[src/rtl/cpu_alu_pkg.sv]
// Shared opcodes, flag bit positions and FSM encoding for the cpu_alu_seq ALU.
package cpu_alu_pkg;

    localparam logic [4:0] OP_ADD  = 5'b00000;
    localparam logic [4:0] OP_ADC  = 5'b00001;
    localparam logic [4:0] OP_SUB  = 5'b00010;
    localparam logic [4:0] OP_SBC  = 5'b00011;
    localparam logic [4:0] OP_AND  = 5'b00100;
    localparam logic [4:0] OP_XOR  = 5'b00101;
    localparam logic [4:0] OP_OR   = 5'b00110;
    localparam logic [4:0] OP_CP   = 5'b00111;
    localparam logic [4:0] OP_INC  = 5'b01000;
    localparam logic [4:0] OP_DEC  = 5'b01001;
    localparam logic [4:0] OP_CPL  = 5'b01010;
    localparam logic [4:0] OP_SWAP = 5'b01011;
    localparam logic [4:0] OP_RL   = 5'b01100;
    localparam logic [4:0] OP_RR   = 5'b01101;
    localparam logic [4:0] OP_RLC  = 5'b01110;
    localparam logic [4:0] OP_RRC  = 5'b01111;
    localparam logic [4:0] OP_SLA  = 5'b10000;
    localparam logic [4:0] OP_SRA  = 5'b10001;
    localparam logic [4:0] OP_SRL  = 5'b10010;
    localparam logic [4:0] OP_BIT  = 5'b10011;
    localparam logic [4:0] OP_SET  = 5'b10100;
    localparam logic [4:0] OP_RES  = 5'b10101;
    localparam logic [4:0] OP_DAA  = 5'b10110;
    localparam logic [4:0] OP_SCF  = 5'b10111;
    localparam logic [4:0] OP_CCF  = 5'b11000;

    localparam int F_Z = 7;
    localparam int F_N = 6;
    localparam int F_H = 5;
    localparam int F_C = 4;

    typedef enum logic [1:0] {
        S_IDLE  = 2'd0,
        S_EXEC  = 2'd1,
        S_SHIFT = 2'd2
    } state_t;

    // Rotates and shifts occupy one contiguous opcode range.
    function automatic logic is_iter(input logic [4:0] op);
        return (op >= OP_RL) && (op <= OP_SRL);
    endfunction

endpackage

[src/rtl/cpu_alu_addsub.sv]
// Combinational DATA_W adder/subtractor with carry-in; C from the top bit,
// H from the carry/borrow out of bit DATA_W-5.
module cpu_alu_addsub #(
    parameter int DATA_W = 8
) (
    input  logic [DATA_W-1:0] a,
    input  logic [DATA_W-1:0] b,
    input  logic              cin,
    input  logic              sub,
    output logic [DATA_W-1:0] res,
    output logic              c,
    output logic              h
);

    logic [DATA_W:0]   full;
    logic [DATA_W-4:0] low;

    always_comb begin
        if (sub) begin
            full = {1'b0, a} - {1'b0, b} - (DATA_W+1)'(cin);
            low  = {1'b0, a[DATA_W-5:0]} - {1'b0, b[DATA_W-5:0]} - (DATA_W-3)'(cin);
        end else begin
            full = {1'b0, a} + {1'b0, b} + (DATA_W+1)'(cin);
            low  = {1'b0, a[DATA_W-5:0]} + {1'b0, b[DATA_W-5:0]} + (DATA_W-3)'(cin);
        end
    end

    assign res = full[DATA_W-1:0];
    assign c   = full[DATA_W];
    assign h   = low[DATA_W-4];

endmodule

[src/rtl/cpu_alu_seq.sv]
// Sequenced ALU owning flag register F; rotates/shifts iterate one bit per cycle.
// Build option: define CPU_ALU_DAA_EN to implement DAA (otherwise it is illegal).
//
// state   | meaning
// S_IDLE  | waiting for a request, op_ready high
// S_EXEC  | single-cycle operation, result registered on exit
// S_SHIFT | one rotate/shift step per cycle until the down-counter expires
module cpu_alu_seq
    import cpu_alu_pkg::*;
#(
    parameter int DATA_W = 8,
    parameter int CNT_W  = $clog2(DATA_W)
) (
    input  logic              clk4_2,
    input  logic              reset,
    input  logic              op_valid,
    output logic              op_ready,
    input  logic [4:0]        op_code,
    input  logic [DATA_W-1:0] op_a,
    input  logic [DATA_W-1:0] op_b,
    input  logic [CNT_W-1:0]  op_cnt,
    input  logic              flag_wr,
    input  logic [7:0]        flag_data,
    output logic              res_valid,
    output logic [DATA_W-1:0] res_data,
    output logic [7:0]        F
);

    localparam logic [CNT_W:0]    CNT_ONE = (CNT_W+1)'(1);
    localparam logic [DATA_W-1:0] ONE_D   = DATA_W'(1);

    state_t            state, state_nx;
    logic [CNT_W:0]    cnt;
    logic [4:0]        op_q;
    logic [DATA_W-1:0] val, b_q;
    logic [CNT_W-1:0]  idx;
    logic              c_run;

    logic [DATA_W-1:0] as_b, as_res, bit_mask, ex_res, st_val;
    logic              as_cin, as_sub, as_c, as_h, bit_val, ex_wf, st_c, last_step;
    logic [7:0]        ex_f;
`ifdef CPU_ALU_DAA_EN
    logic [7:0]        daa_lo;
    logic              daa_c;
`endif

    assign op_ready  = (state == S_IDLE);
    assign last_step = (cnt <= CNT_ONE);
    assign bit_mask  = ONE_D << idx;
    assign bit_val   = |(val & bit_mask);

    cpu_alu_addsub #(.DATA_W(DATA_W)) u_addsub (
        .a   (val),
        .b   (as_b),
        .cin (as_cin),
        .sub (as_sub),
        .res (as_res),
        .c   (as_c),
        .h   (as_h)
    );

    // c_run holds the carry captured at accept, so ADC/SBC ignore later flag_wr.
    always_comb begin
        as_b   = b_q;
        as_cin = 1'b0;
        as_sub = 1'b0;
        case (op_q)
            OP_ADC:        as_cin = c_run;
            OP_SUB, OP_CP: as_sub = 1'b1;
            OP_SBC: begin as_sub = 1'b1; as_cin = c_run; end
            OP_INC:        as_b = ONE_D;
            OP_DEC: begin as_b = ONE_D; as_sub = 1'b1; end
            default: ;
        endcase
    end

    always_comb begin
        ex_res = val;
        ex_f   = F;
        ex_wf  = 1'b1;
`ifdef CPU_ALU_DAA_EN
        daa_lo = val[7:0];
        daa_c  = F[F_C];
`endif
        case (op_q)
            OP_ADD, OP_ADC: begin ex_res = as_res; ex_f = {as_res == '0, 1'b0, as_h, as_c, 4'h0}; end
            OP_SUB, OP_SBC: begin ex_res = as_res; ex_f = {as_res == '0, 1'b1, as_h, as_c, 4'h0}; end
            OP_CP:          ex_f = {as_res == '0, 1'b1, as_h, as_c, 4'h0};
            OP_AND: begin ex_res = val & b_q; ex_f = {(val & b_q) == '0, 3'b010, 4'h0}; end
            OP_XOR: begin ex_res = val ^ b_q; ex_f = {(val ^ b_q) == '0, 7'h00}; end
            OP_OR:  begin ex_res = val | b_q; ex_f = {(val | b_q) == '0, 7'h00}; end
            OP_INC: begin ex_res = as_res; ex_f = {as_res == '0, 1'b0, as_h, F[F_C], 4'h0}; end
            OP_DEC: begin ex_res = as_res; ex_f = {as_res == '0, 1'b1, as_h, F[F_C], 4'h0}; end
            OP_CPL: begin ex_res = ~val; ex_f = {F[F_Z], 2'b11, F[F_C], 4'h0}; end
            OP_SWAP: begin
                ex_res = {val[DATA_W/2-1:0], val[DATA_W-1:DATA_W/2]};
                ex_f   = {val == '0, 7'h00};
            end
            OP_BIT: ex_f = {~bit_val, 2'b01, F[F_C], 4'h0};
            OP_SET: begin ex_res = val | bit_mask;  ex_wf = 1'b0; end
            OP_RES: begin ex_res = val & ~bit_mask; ex_wf = 1'b0; end
`ifdef CPU_ALU_DAA_EN
            OP_DAA: begin
                if (!F[F_N]) begin
                    if (F[F_C] || (val[7:0] > 8'h99)) begin
                        daa_lo = daa_lo + 8'h60;
                        daa_c  = 1'b1;
                    end
                    if (F[F_H] || (val[3:0] > 4'h9)) daa_lo = daa_lo + 8'h06;
                end else begin
                    if (F[F_C]) daa_lo = daa_lo - 8'h60;
                    if (F[F_H]) daa_lo = daa_lo - 8'h06;
                end
                ex_res[7:0] = daa_lo;
                ex_f        = {daa_lo == 8'h00, F[F_N], 1'b0, daa_c, 4'h0};
            end
`endif
            OP_SCF: ex_f = {F[F_Z], 3'b001, 4'h0};
            OP_CCF: ex_f = {F[F_Z], 2'b00, ~F[F_C], 4'h0};
            default: ex_wf = 1'b0;
        endcase
    end

    always_comb begin
        st_val = val;
        st_c   = c_run;
        case (op_q)
            OP_RL:  begin st_val = {val[DATA_W-2:0], c_run};      st_c = val[DATA_W-1]; end
            OP_RR:  begin st_val = {c_run, val[DATA_W-1:1]};      st_c = val[0];        end
            OP_RLC: begin st_val = {val[DATA_W-2:0], val[DATA_W-1]}; st_c = val[DATA_W-1]; end
            OP_RRC: begin st_val = {val[0], val[DATA_W-1:1]};     st_c = val[0];        end
            OP_SLA: begin st_val = {val[DATA_W-2:0], 1'b0};       st_c = val[DATA_W-1]; end
            OP_SRA: begin st_val = {val[DATA_W-1], val[DATA_W-1:1]}; st_c = val[0];     end
            OP_SRL: begin st_val = {1'b0, val[DATA_W-1:1]};       st_c = val[0];        end
            default: ;
        endcase
    end

    always_comb begin
        state_nx = state;
        case (state)
            S_IDLE:  if (op_valid) state_nx = is_iter(op_code) ? S_SHIFT : S_EXEC;
            S_EXEC:  state_nx = S_IDLE;
            S_SHIFT: if (last_step) state_nx = S_IDLE;
            default: state_nx = S_IDLE;
        endcase
    end

    always_ff @(posedge clk4_2) begin
        if (reset) begin
            state     <= S_IDLE;
            cnt       <= '0;
            op_q      <= '0;
            val       <= '0;
            b_q       <= '0;
            idx       <= '0;
            c_run     <= 1'b0;
            res_valid <= 1'b0;
            res_data  <= '0;
            F         <= 8'h00;
        end else begin
            state     <= state_nx;
            res_valid <= 1'b0;
            if (flag_wr) F <= flag_data & 8'hF0;
            // Completing ops write F after flag_wr so the op's flags win.
            case (state)
                S_IDLE: if (op_valid) begin
                    val   <= op_a;
                    b_q   <= op_b;
                    idx   <= op_cnt;
                    op_q  <= op_code;
                    c_run <= F[F_C];
                    cnt   <= (op_cnt == '0) ? CNT_ONE : {1'b0, op_cnt};
                end
                S_EXEC: begin
                    res_valid <= 1'b1;
                    res_data  <= ex_res;
                    if (ex_wf) F <= ex_f;
                end
                S_SHIFT: begin
                    val   <= st_val;
                    c_run <= st_c;
                    cnt   <= cnt - CNT_ONE;
                    if (last_step) begin
                        res_valid <= 1'b1;
                        res_data  <= st_val;
                        F         <= {st_val == '0, 2'b00, st_c, 4'h0};
                    end
                end
                default: ;
            endcase
        end
    end

endmodule

[config.mk]
export PLATFORM = ihp-sg13g2
export DESIGN_NAME = cpu_alu_seq
export DESIGN_NICKNAME = d
export VERILOG_FILES = /design/src/rtl/cpu_alu_pkg.sv /design/src/rtl/cpu_alu_addsub.sv /design/src/rtl/cpu_alu_seq.sv
export SDC_FILE = /design/constraint.sdc
export NUM_CORES = 1
export LEC_CHECK = 0
export BUFFER_PORTS_ARGS = -buffer_cell sg13g2_buf_2
export CAP_MARGIN = 10
export CORE_UTILIZATION = 64
export DETAILED_ROUTE_END_ITERATION = 10
export PLACE_DENSITY = 0.9
export SYNTH_ARGS = -nofsm -noshare
export SYNTH_HDL_FRONTEND = slang
export SYNTH_HIERARCHICAL = 1
export SYNTH_SLANG_ARGS = --single-unit
[constraint.sdc]
create_clock -name clk4_2 -period 8.15 [get_ports clk4_2]
set_clock_uncertainty 0.1 [all_clocks]
set_input_delay 2.445 -clock clk4_2 [delete_from_list [all_inputs] [get_ports clk4_2]]
set_output_delay 2.445 -clock clk4_2 [all_outputs]
set_load 0.01 [all_outputs]
== Word-level counts from Yosys, hierarchy flattened ==
Cells that the tools add are included.
Storage, ports and cells
  register bits: 48
  input bits: 36
  output and inout bits: 18
  logic and storage cells: 128
Operators by class
  add/sub/neg operators: 9
  order comparisons: 3
  equality and inequality tests: 36
  shifts and indexed selects: 1
  mux-type cells: 29
  bitwise logic cells: 10
  reductions and logical operators: 28
Operators by type and width (count)
  8-bit case mux with 12 select lines: 1
  8-bit case mux with 8 select lines: 1
  8-bit case mux with 7 select lines: 1
  8-bit logical NOT: 6
  8-bit two-way mux: 6
  8-bit case mux with 2 select lines: 3
  5-bit by 4-bit == test with 1-bit output (second input constant): 8
  5-bit == test (second input constant): 8
  8-bit bitwise AND: 3
  5-bit by 3-bit == test with 1-bit output (second input constant): 4
  3-bit != test (second input constant): 6
  8-bit inverter: 2
  8-bit bitwise OR: 2
  15-bit OR reduction: 1
  14-bit by 3-bit != test with 1-bit output (second input constant): 1
  11-bit by 3-bit != test with 1-bit output (second input constant): 1
  5-bit by 2-bit == test with 1-bit output (second input constant): 2
  10-bit by 3-bit != test with 1-bit output (second input constant): 1
  8-bit by 8-bit adder with 9-bit output: 1
  9-bit by 1-bit adder with 9-bit output: 1
  9-bit two-way mux: 1
  8-bit by 8-bit subtractor with 9-bit output: 1
  9-bit by 1-bit subtractor with 9-bit output: 1
  4-bit case mux with 2 select lines: 1
  other kinds (35): 53

== Depth between registers and ports, before layout ==
Gate-level depths: netlist (run 1).
  depth in word-level cells: 10
  depth in mapped cells: 20

== Hierarchy ==
The synthesis (run 1) kept the hierarchy.
Modules (own cells, without submodules)
  cpu_alu_seq: instances 1, cells an instance 560, area an instance 7151.5 µm²
  cpu_alu_addsub: instances 1, cells an instance 143, area an instance 1444.2 µm²

== Least setup slack after synthesis (run 1) ==
Ideal clock, no wire load.
  path type: input port to flip-flop
  start: input op_valid
  end: register val[0]
  library setup time: 0.124 ns
  arrival: 2.969 ns
  slack: 4.957 ns
  stages on the path: 6
  path through: o21ai_1 > buf_1 > buf_1 > a21oi_1 > a22oi_1 > nor2_1
Between the ends
  cells in the longest elaborated chain, start to end: 2
Ends and longest elaborated chain
  start, declared: RTL line cpu_alu_seq.sv:16  | input logic op_valid,
  2-bit != test (no line)
  2-bit AND reduction (no line)
  end signal, assigned: RTL line cpu_alu_seq.sv:168  | val <= op_a;
  end signal, assigned: RTL line cpu_alu_seq.sv:181  | val <= st_val;
  end, declared: RTL line cpu_alu_seq.sv:35  | logic [DATA_W-1:0] val, b_q;
No other way between the ends.
A chain may end at the register's enable or synchronous reset.

== Final worst setup path (run 1) ==
  start: input op_valid
  end: register val[3]
Same word-level chain as after synthesis.

==> metrics.yaml, run 1 <==
status: "complete, no violations"
dieWidth_um: 151
io_buffer_count: 49
required_ps: 8160
postSynthAreaPerCell_um2: 12.2
drt_iter0_drc: 493
grt_pass1_wl_um: 31600
clock_tree.root_cell: "buf_4"
cts.sinks: 48
cts_setup_buffers: 0
syn_to_final_growth_pct: 8.80
drv_fanout: 0
tightest_slew_ps: 596
cp_max_fo: 8
hp-start: "F[3]"
holdPathStages: 1
r2r_cells: 15
regToRegStartpoint: "op_q[2]"
nFillCells: 659
ys_warn_count: 4
synth_comb_area_leader: "simple AND/OR/NAND/NOR gates"
crit_type: "primary input to register"
drt-total-wl_um: 19800
cp.depth: 7
vias_per_cell: 6.81
grt_usage_pct: 12.0
dp.final_hpwl_um: 16000
synth-xor-area-share_pct: 3.55
finalSetupViolCount: 0
fmax_mhz: 296
end_kind: "register"
cts_tree: "done"
hp-class: "register to register"
timing.slew.headroom_pct: 76.2
rsz0062_at_grt: "no"
max-cap-violations: 0
path_cells: "buf_2 > o21ai_1 > buf_1 > buf_1 > a21oi_1 > o21ai_1 > nor2b_1"
drc: 0
synth-seq-cells: 48
maxSlewViolCount: 0
diodes: 0
synthTopCellsByArea: "dfrbpq_1 (27%), nand2_1 (8.0%), o21ai_1 (7.5%)"
layout_common_cells: "nand2_1 (95), o21ai_1 (71), a21oi_1 (65)"
layout-drive-gt1-share_pct: 9.09
finalSetupTns_ps: 0
grt.overflow.total: 0
final_nets: 841
synth_top_area_share_pct: 27.4
insertion_delay_ps: 240
vias: 5469
critPathLaunchType: "primary input"
synthFlopType: "dfrbpq_1"
io_pins: 54
layout_worst_path_cycle_share_pct: 41.4
yosys.area.top_type: "dfrbpq_1"
cts_resized: 0
hold_viol: 0
final_util_pct: 71.6
antenna_found_initial: 0
p_leak_nw: 269
drtAntennaViolNets: 0
layout_min_cycle_time_ps: 3370
crit_family: "buffers and inverters"
dieArea_mm2: 0.0228
grt_pass1_vias: 5084
wire_per_inst_um: 24.7
htree_levels: 3
synth_compound_area_share_pct: 22.5
cpPeakStageDelay_ps: 200
cts.path.max_buffers: 2
firstDrtPassIters: 4
ctsHoldBuffers: 0
synthDistinctLibCells: 41
hold_slack_ps: 182
netlist_area_mm2: 0.00860
final_common_cell: "nand2_1"
slowest_stage: "o21ai_1"
globalplace.congestion: 0.520
coreArea_mm2: 0.0131
row_count: 30
post-route-worst-setup-slack_ps: 4780
die_y_um: 151
power_density_mw_per_mm2: 63.6
cp-startpoint: "op_valid"
critPathBufInv: 3
arrival_ps: 3390
yosys.area_share.simple_pct: 36.1
synth_cells: 703
num_tap_cells: 0
dp_slack_ps: 4580
start_util_pct: 65.8
grt_start_max_net_pins: 9
clkTransAtPathRegs_ps: 50
synth.area.mux_share_pct: 1.94
cts_made_buffers: 9
peakVddDrop_mv: 1.13
ys_seq_area_share_pct: 27.4
==> registers in the layout (all words and copies together), names as in the netlist <==
signal and flops:
F 8, b_q 8, c_run 1, cnt 4
idx 3, op_q 5, res_data 8, res_valid 1
state 2, val 8
==> through the flow <==
step,cells,power [W],instance area [µm²]
3_5_place_dp,794,0.000501,9220
3_3_place_gp,794,0.000494,9220
6_report,803,0.000595,9350
2_1_floorplan,750,0.000462,8940
4_1_cts,803,0.000592,9350
5_1_grt,803,0.000621,9350
==> cell type report <==
type                    count  area, µm²  area share (%)
multi-input cells         565       5510            58.9
clock buffers               9        131            1.40
inverters                  27        156            1.67
tie cells                  48        348            3.72
flip-flops and latches     48       2350            25.1
repair buffers            106        858            9.18
==> where the power goes <==
group,switching [W],internal [W],total (W)
Combinational,0.0000951,0.0000585,0.000154
Clock,0.0000530,0.0000407,0.0000939
Sequential,0.0000119,0.000336,0.000348
==> metal layers <==
layer | up-vias | track usage, % | wire length, µm
Metal5 | - | 0 | 67
Metal4 | 7 | 1.40 | 1910
Metal3 | 326 | 17.0 | 8020
Metal2 | 2476 | 31.2 | 9850
Metal1 | 2660 | - | -
==> cell usage after synthesis, drive strengths merged, types with 3 or more instances <==
library cell / number
a22oi: 24
a221oi: 23
dfrbpq: 48
inv: 27
xor2: 13
a21oi: 67
o21ai: 71
xnor2: 8
a21o: 6
or3: 3
nand4: 13
nand2: 96
nor4: 17
and2: 25
or4: 4
and3: 11
nor3: 34
nor2b: 21
mux2: 5
nand3b: 10
nor2: 53
buf: 62
or2: 10
nand3: 23
nand2b: 24
==> cell families (layout without fill, tap and decap cells) <==
logic type,after synthesis,in the layout
AO/OA/AOI/OAI,191,191
multiplexers,7,7
XOR/XNOR,21,21
AND/OR/NAND/NOR,346,346
other,1,48
flip-flops,48,48
buffers and inverters,89,142
==> path summary, 6_finish.rpt <==
| kind | end | slack (ps) |
|---|---|---|
| max | val[3] | 4780 |
| min | F[3] | 180 |
| max reg2reg | F[7] | 4920 |
| min reg2reg | F[3] | 180 |
No activity file was read; power rests on OpenSTA's default activity.
==> run 2: changes to the inputs <==
Settings changed: CORE_UTILIZATION 64 to 61, PLACE_DENSITY 0.9 to 0.86.
Clock period 8.15 ns to 3.5 ns, I/O delays scaled along.
==> run 2 against run 1 <==
Effect of this change:
- combinational power increased by 130%
- non-clock buffer count increased by 4
- largest cell class unchanged
- first-iteration DRC count increased by 3.7%
- critical path depth increased by 10
- global-route usage decreased by 0.39 points
- sequential power increased by 130%
- final cell count increased by 0.50%
- critical path type is now register to register
==> metrics.yaml, run 2 (synthesis gave the netlist of run 1 again) <==
clkTransAtPathRegs_ps: 50  # about the same
layout_common_cells: "nand2_1 (95), o21ai_1 (71), a21oi_1 (65)"
peakVddDrop_mv: 2.61  # +130%
drv_fanout: 0  # unchanged
cts_setup_buffers: 0  # unchanged
hold_viol: 0  # unchanged
r2r_cells: 17  # +2
place_area_mm2: 0.00925  # +0.33%
grt_pass1_vias: 5244  # +3.1%
max-cap-violations: 0  # unchanged
ff2ff_setup_slack_ps: 320  # -4600 ps
layout_worst_path_cycle_share_pct: 90.8
dp.final_hpwl_um: 16200  # +1.5%
cp-startpoint: "op_q[4]"
grt_start_max_net_pins: 9  # unchanged
power_density_mw_per_mm2: 148  # +130%
cts_made_buffers: 9  # unchanged
grt_pass1_wl_um: 32600  # +2.9%
globalplace.congestion: 0.533  # +2.6%
regToRegStartpoint: "op_q[4]"
end_kind: "register"
crit_type: "register to register"
start_util_pct: 62.1  # -3.7 points
hp-class: "register to register"
cts_tree: "done"
firstDrtPassIters: 5  # +1
row_count: 31  # +3.3%
io_pins: 54  # unchanged
cts.sinks: 48  # unchanged
rsz0062_at_grt: "no"
drc: 0  # unchanged
status: "complete, no violations"
drt-total-wl_um: 20100  # +1.3%
cts_resized: 0  # unchanged
cp_max_fo: 8  # unchanged
fmax_mhz: 315
insertion_delay_ps: 230  # about the same
final_common_cell: "nand2_1"
required_ps: 3510  # -4650 ps
layout_min_cycle_time_ps: 3180
stdcell_area_mm2: 0.00938  # +0.33%
drtAntennaViolNets: 0  # unchanged
grt.overflow.total: 0  # unchanged
clock_tree.root_cell: "buf_4"
antenna_found_initial: 0  # unchanged
critPathLaunchType: "register"
finalSetupViolCount: 0  # unchanged
maxSlewViolCount: 0  # unchanged
wire_per_inst_um: 24.9  # +0.81%
coreArea_mm2: 0.0138  # +5.9%
grt_usage_pct: 11.6  # -0.39 points
finalSetupTns_ps: 0  # unchanged
dieArea_mm2: 0.0236  # +3.8%
post-place-cells: 798  # +0.50%
dieWidth_um: 154  # +1.9%
num_tap_cells: 0  # unchanged
drt_iter0_drc: 511  # +3.7%
cts.path.max_buffers: 2  # unchanged
syn_to_final_growth_pct: 9.16
arrival_ps: 3190  # -200 ps
ctsHoldBuffers: 0  # unchanged
p_leak_nw: 317  # +18%
layout-drive-gt1-share_pct: 9.17  # +0.079 points
hp-start: "F[1]"
timing.slew.headroom_pct: 72.6  # -3.6 points
vias: 5516  # +0.86%
die_y_um: 154  # +1.9%
diodes: 0  # unchanged
hold_slack_ps: 178  # -4.32 ps
htree_levels: 3  # unchanged
io_buffer_count: 49  # unchanged
reg2reg_to: "F[7]"
post-route-worst-setup-slack_ps: 323  # -4450 ps
finalNonFillerCells: 807  # +0.50%
final_nets: 845  # +0.48%
tightest_slew_ps: 687  # +90.4 ps
dp_slack_ps: 427  # -4150 ps
crit_path_end: "F[7]"
vias_per_cell: 6.84  # +0.36%
run 2: stage by stage:
stage	total power (W)	util, %
2_1_floorplan	0.00107	-
3_3_place_gp	0.00115	66.9
3_5_place_dp	0.00117	66.9
4_1_cts	0.00138	67.8
5_1_grt	0.00145	67.8
6_report	0.00139	67.8
run 2: worst min path at each step:
stage | end | cells past startpoint
6_report | F[1] | 1
5_1_grt | F[0] | 1
4_1_cts | F[1] | 1
3_5_place_dp | F[1] | 1
3_3_place_gp | F[0] | 1
2_1_floorplan | F[0] | 1
run 2: layer usage:
metal / vias to the layer above / global-route usage [%] / wire length (µm)
Metal1: 2676 / - / -
Metal2: 2458 / 29.9 / 9700
Metal3: 362 / 17.1 / 8390
Metal4: 20 / 0.911 / 1920
Metal5: - / 0 / 100
run 2: layout make-up:
class,count,area [µm²]
inverters,27,156
flip-flops and latches,48,2350
fillers,727,4450
tie cells,48,348
clock buffers,9,131
multi-input cells,565,5510
repair buffers,110,889
run 2: power breakdown:
group | switching (W) | total [W] | internal [W]
combinational | 0.000223 | 0.000360 | 0.000137
sequential | 0.0000270 | 0.000809 | 0.000782
clock | 0.000122 | 0.000217 | 0.0000948
total | 0.000372 | 0.00139 | 0.00101
run 2: critical path: stages, from the launching register on:
cell	delay, ps
dfrbpq_1	200
buf_1	140
nor2b_1	110
nand3_1	300
and2_1	220
nor2b_2	120
nor3_1	110
o21ai_1	220
a221oi_1	310
or4_1	180
nand4_1	130
nor4_2	240
nor4_1	100
and4_1	110
nor3_1	90
nand4_1	180
o21ai_1	130
o21ai_1	70
==> run 3: changes to the inputs <==
Settings changed: ABC_AREA set to 1, CORE_UTILIZATION 61 to 55, PLACE_DENSITY 0.86 to 0.83.
Clock period 3.5 ns to 2.8 ns, I/O delays scaled along.
==> run 3 against run 2 <==
Effect of this change:
- count of clock-buffer cells in the layout unchanged
- register-to-register slack lost 50 ps
- wire length shrank 2.7%
- fmax rose by 26%
- power is 35% higher
- synthesized cell count is 4.4% higher
- first-iteration DRC count up 22%
- worst hold slack better by 1.0 ps
- worst setup slack got worse by 53 ps
- sequential cell count stayed put
- global-route usage down 0.60 points
- largest power group unchanged
- highest routed layer unchanged
==> metrics.yaml, run 3 <==
vias_per_cell: 6.18  # -9.6%
tightest_slew_ps: 322  # -365 ps
drt-total-wl_um: 19600  # -2.7%
comb_power_share_pct: 29.7  # +3.7 points
drt_iter0_drc: 621  # +22%
drtAntennaViolNets: 0  # unchanged
cts_tree: "done"
crit_type: "register to register"
io_pins: 54  # unchanged
diodes: 0  # unchanged
synth_cells: 734  # +4.4%
slowest_stage: "dfrbpq_1"
final_nets: 884  # +4.6%
layout_common_cells: "nand2_1 (143), nor2_1 (94), inv_1 (83)"
grt.overflow.total: 0  # unchanged
start_util_pct: 57.4  # -4.8 points
timing.slew.headroom_pct: 87.2  # +15 points
cp_max_fo: 8  # unchanged
hold_viol: 0  # unchanged
io_buffer_count: 49  # unchanged
antenna_found_initial: 0  # unchanged
row_count: 31  # unchanged
die_y_um: 157  # +1.9%
postSynthAreaPerCell_um2: 11.1  # -9.4%
grt_usage_pct: 11.0  # -0.60 points
arrival_ps: 2550  # -640 ps
grt_start_max_net_pins: 9  # unchanged
drv_fanout: 0  # unchanged
insertion_delay_ps: 240  # about the same
drc: 0  # unchanged
syn_to_final_growth_pct: 10.9
ys_seq_area_share_pct: 28.9  # +1.6 points
layout-drive-gt1-share_pct: 13.8  # +4.7 points
seqPwrFrac_pct: 55.0  # -3.3 points
hp-class: "register to register"
globalplace.congestion: 0.552  # +3.6%
synthFlopType: "dfrbpq_1"
cpPeakStageDelay_ps: 240  # -70 ps
dieArea_mm2: 0.0245  # +3.8%
layout_worst_path_cycle_share_pct: 90.4  # -0.41 points
cts.sinks: 48  # unchanged
p_leak_nw: 350  # +11%
p_sw_share_pct: 30.4  # +3.6 points
synthTopCellsByCount: "nand2_1 (144), nor2_1 (95), inv_1 (84)"
dieWidth_um: 157  # +1.9%
internal_power_w: 0.00130  # +28%
layout_min_cycle_time_ps: 2530  # -647 ps
grt_pass1_wl_um: 31200  # -4.2%
critical_path.most_common_cell: "nand2_1"
power_density_mw_per_mm2: 207  # +40%
final_util_pct: 63.6  # -4.2 points
finalSetupTns_ps: 0  # unchanged
clock_tree.root_cell: "buf_4"
netlist_area_mm2: 0.00813  # -5.4%
synthTopCellsByArea: "dfrbpq_1 (29%), nand2_1 (13%), nor2_1 (8.5%)"
fmax_mhz: 395  # +26%
peakVddDrop_mv: 3.33  # +27%
rsz0062_at_grt: "no"
vias: 5226  # -5.3%
max-cap-violations: 0  # unchanged
status: "complete, no violations"
synth-seq-cells: 48  # unchanged
htree_levels: 3  # unchanged
firstDrtPassIters: 5  # unchanged
final_common_cell: "nand2_1"
switching_power_w: 0.000568  # +53%
grt_pass1_vias: 4864  # -7.2%
maxSlewViolCount: 0  # unchanged
clkTransAtPathRegs_ps: 50  # about the same
finalSetupViolCount: 0  # unchanged
clkPwrFrac_pct: 15.3  # -0.4 points
synth_most_common_cell: "nand2_1"
synthDistinctLibCells: 31  # -24%
end_kind: "register"
synth_top_area_share_pct: 28.9  # +1.6 points
cts.path.max_buffers: 2  # unchanged
coreArea_mm2: 0.0142  # +2.4%
dp.final_hpwl_um: 16100  # -0.57%
wire_per_inst_um: 23.1  # -7.2%
critPathLaunchType: "register"
cts_made_buffers: 9  # unchanged
yosys.area.top_type: "dfrbpq_1"
required_ps: 2820  # -690 ps
num_tap_cells: 0  # unchanged
ys_warn_count: 4  # unchanged
-- run 3: cell count changes after synthesis, moves of 11 or more --
cell / previous run / this run
nor2_1: 51 / 95
nor3_1: 32 / 18
inv_1: 24 / 84
buf_1: 43 / 22
and3_1: 11 / 0
a221oi_1: 23 / 8
xor2_1: 13 / 2
nand3_1: 23 / 51
nand2_2: 1 / 25
nand2_1: 95 / 144
and2_1: 25 / 2
-- run 3: path summary, 6_finish.rpt --
kind | slack [ps] | cells after the start | end | startpoint
worst max-delay path | 270 | 25 | F[7] | op_q[4]
worst min-delay path | 180 | 2 | F[2] | F[2]
worst max register to register | 270 | 25 | F[7] | op_q[4]
worst min register to register | 180 | 2 | F[2] | F[2]
-- run 3: critical path: cells and delay by family (launching register included) --
kind,cells,cell delay [ps]
compound gates,4,500
xor+xnor,2,230
buf+inv,3,220
flops,1,240
simple gates,16,1140
-- run 3: power groups by stage --
stage	registers, W	clock network (W)	logic, W
global placement	0.00104	0	0.000516
floorplan	0.00103	0	0.000404
CTS	0.00103	0.000297	0.000539
global route	0.00103	0.000320	0.000615
finish	0.00103	0.000286	0.000554
detailed placement	0.00104	0	0.000536
-- run 3: per-stage QoR --
step	cell area (µm²)	hold slack, ps	cells	power, W	setup slack (ps)
2_1_floorplan	8470	179	781	0.00143	578
3_3_place_gp	8860	164	836	0.00155	289
3_5_place_dp	8860	166	836	0.00158	164
4_1_cts	8990	180	845	0.00186	126
5_1_grt	9020	196	846	0.00197	1.49
6_report	9020	179	846	0.00187	270
-- run 3: what timing repair did --
action                                  in CTS  in global routing
gates resized for setup                      0                  6
setup buffers                                0                  1
hold buffers                                 0                  0
endpoints found under the setup margin       0                  3
-- run 3: final cells by class --
class                   instances  area [µm²]
fillers                       811        5160
multi-input cells             560        4930
flip-flops and latches         48        2360
repair buffers                 88         729
inverters                      93         524
tie cells                      48         348
clock buffers                   9         131
-- run 3: logic make-up (layout without fill, tap and decap cells) --
logic type      Yosys count  after routing  share of synthesized area (%)
compound gates          156            156                           18.5
xor+xnor                 12             12                           2.14
buf+inv                 125            190                           10.5
flops                    48             48                           28.9
other cells               1             48                         0.0893
simple gates            392            392                           39.8
-- run 3: metal layers --
metal | up-vias | GRT usage [%] | wire length, µm
Metal3 | 321 | 15.4 | 7770
Metal2 | 2300 | 29.4 | 9900
Metal5 | - | 0 | 28
Metal4 | 2 | 0.595 | 1870
Metal1 | 2603 | - | -
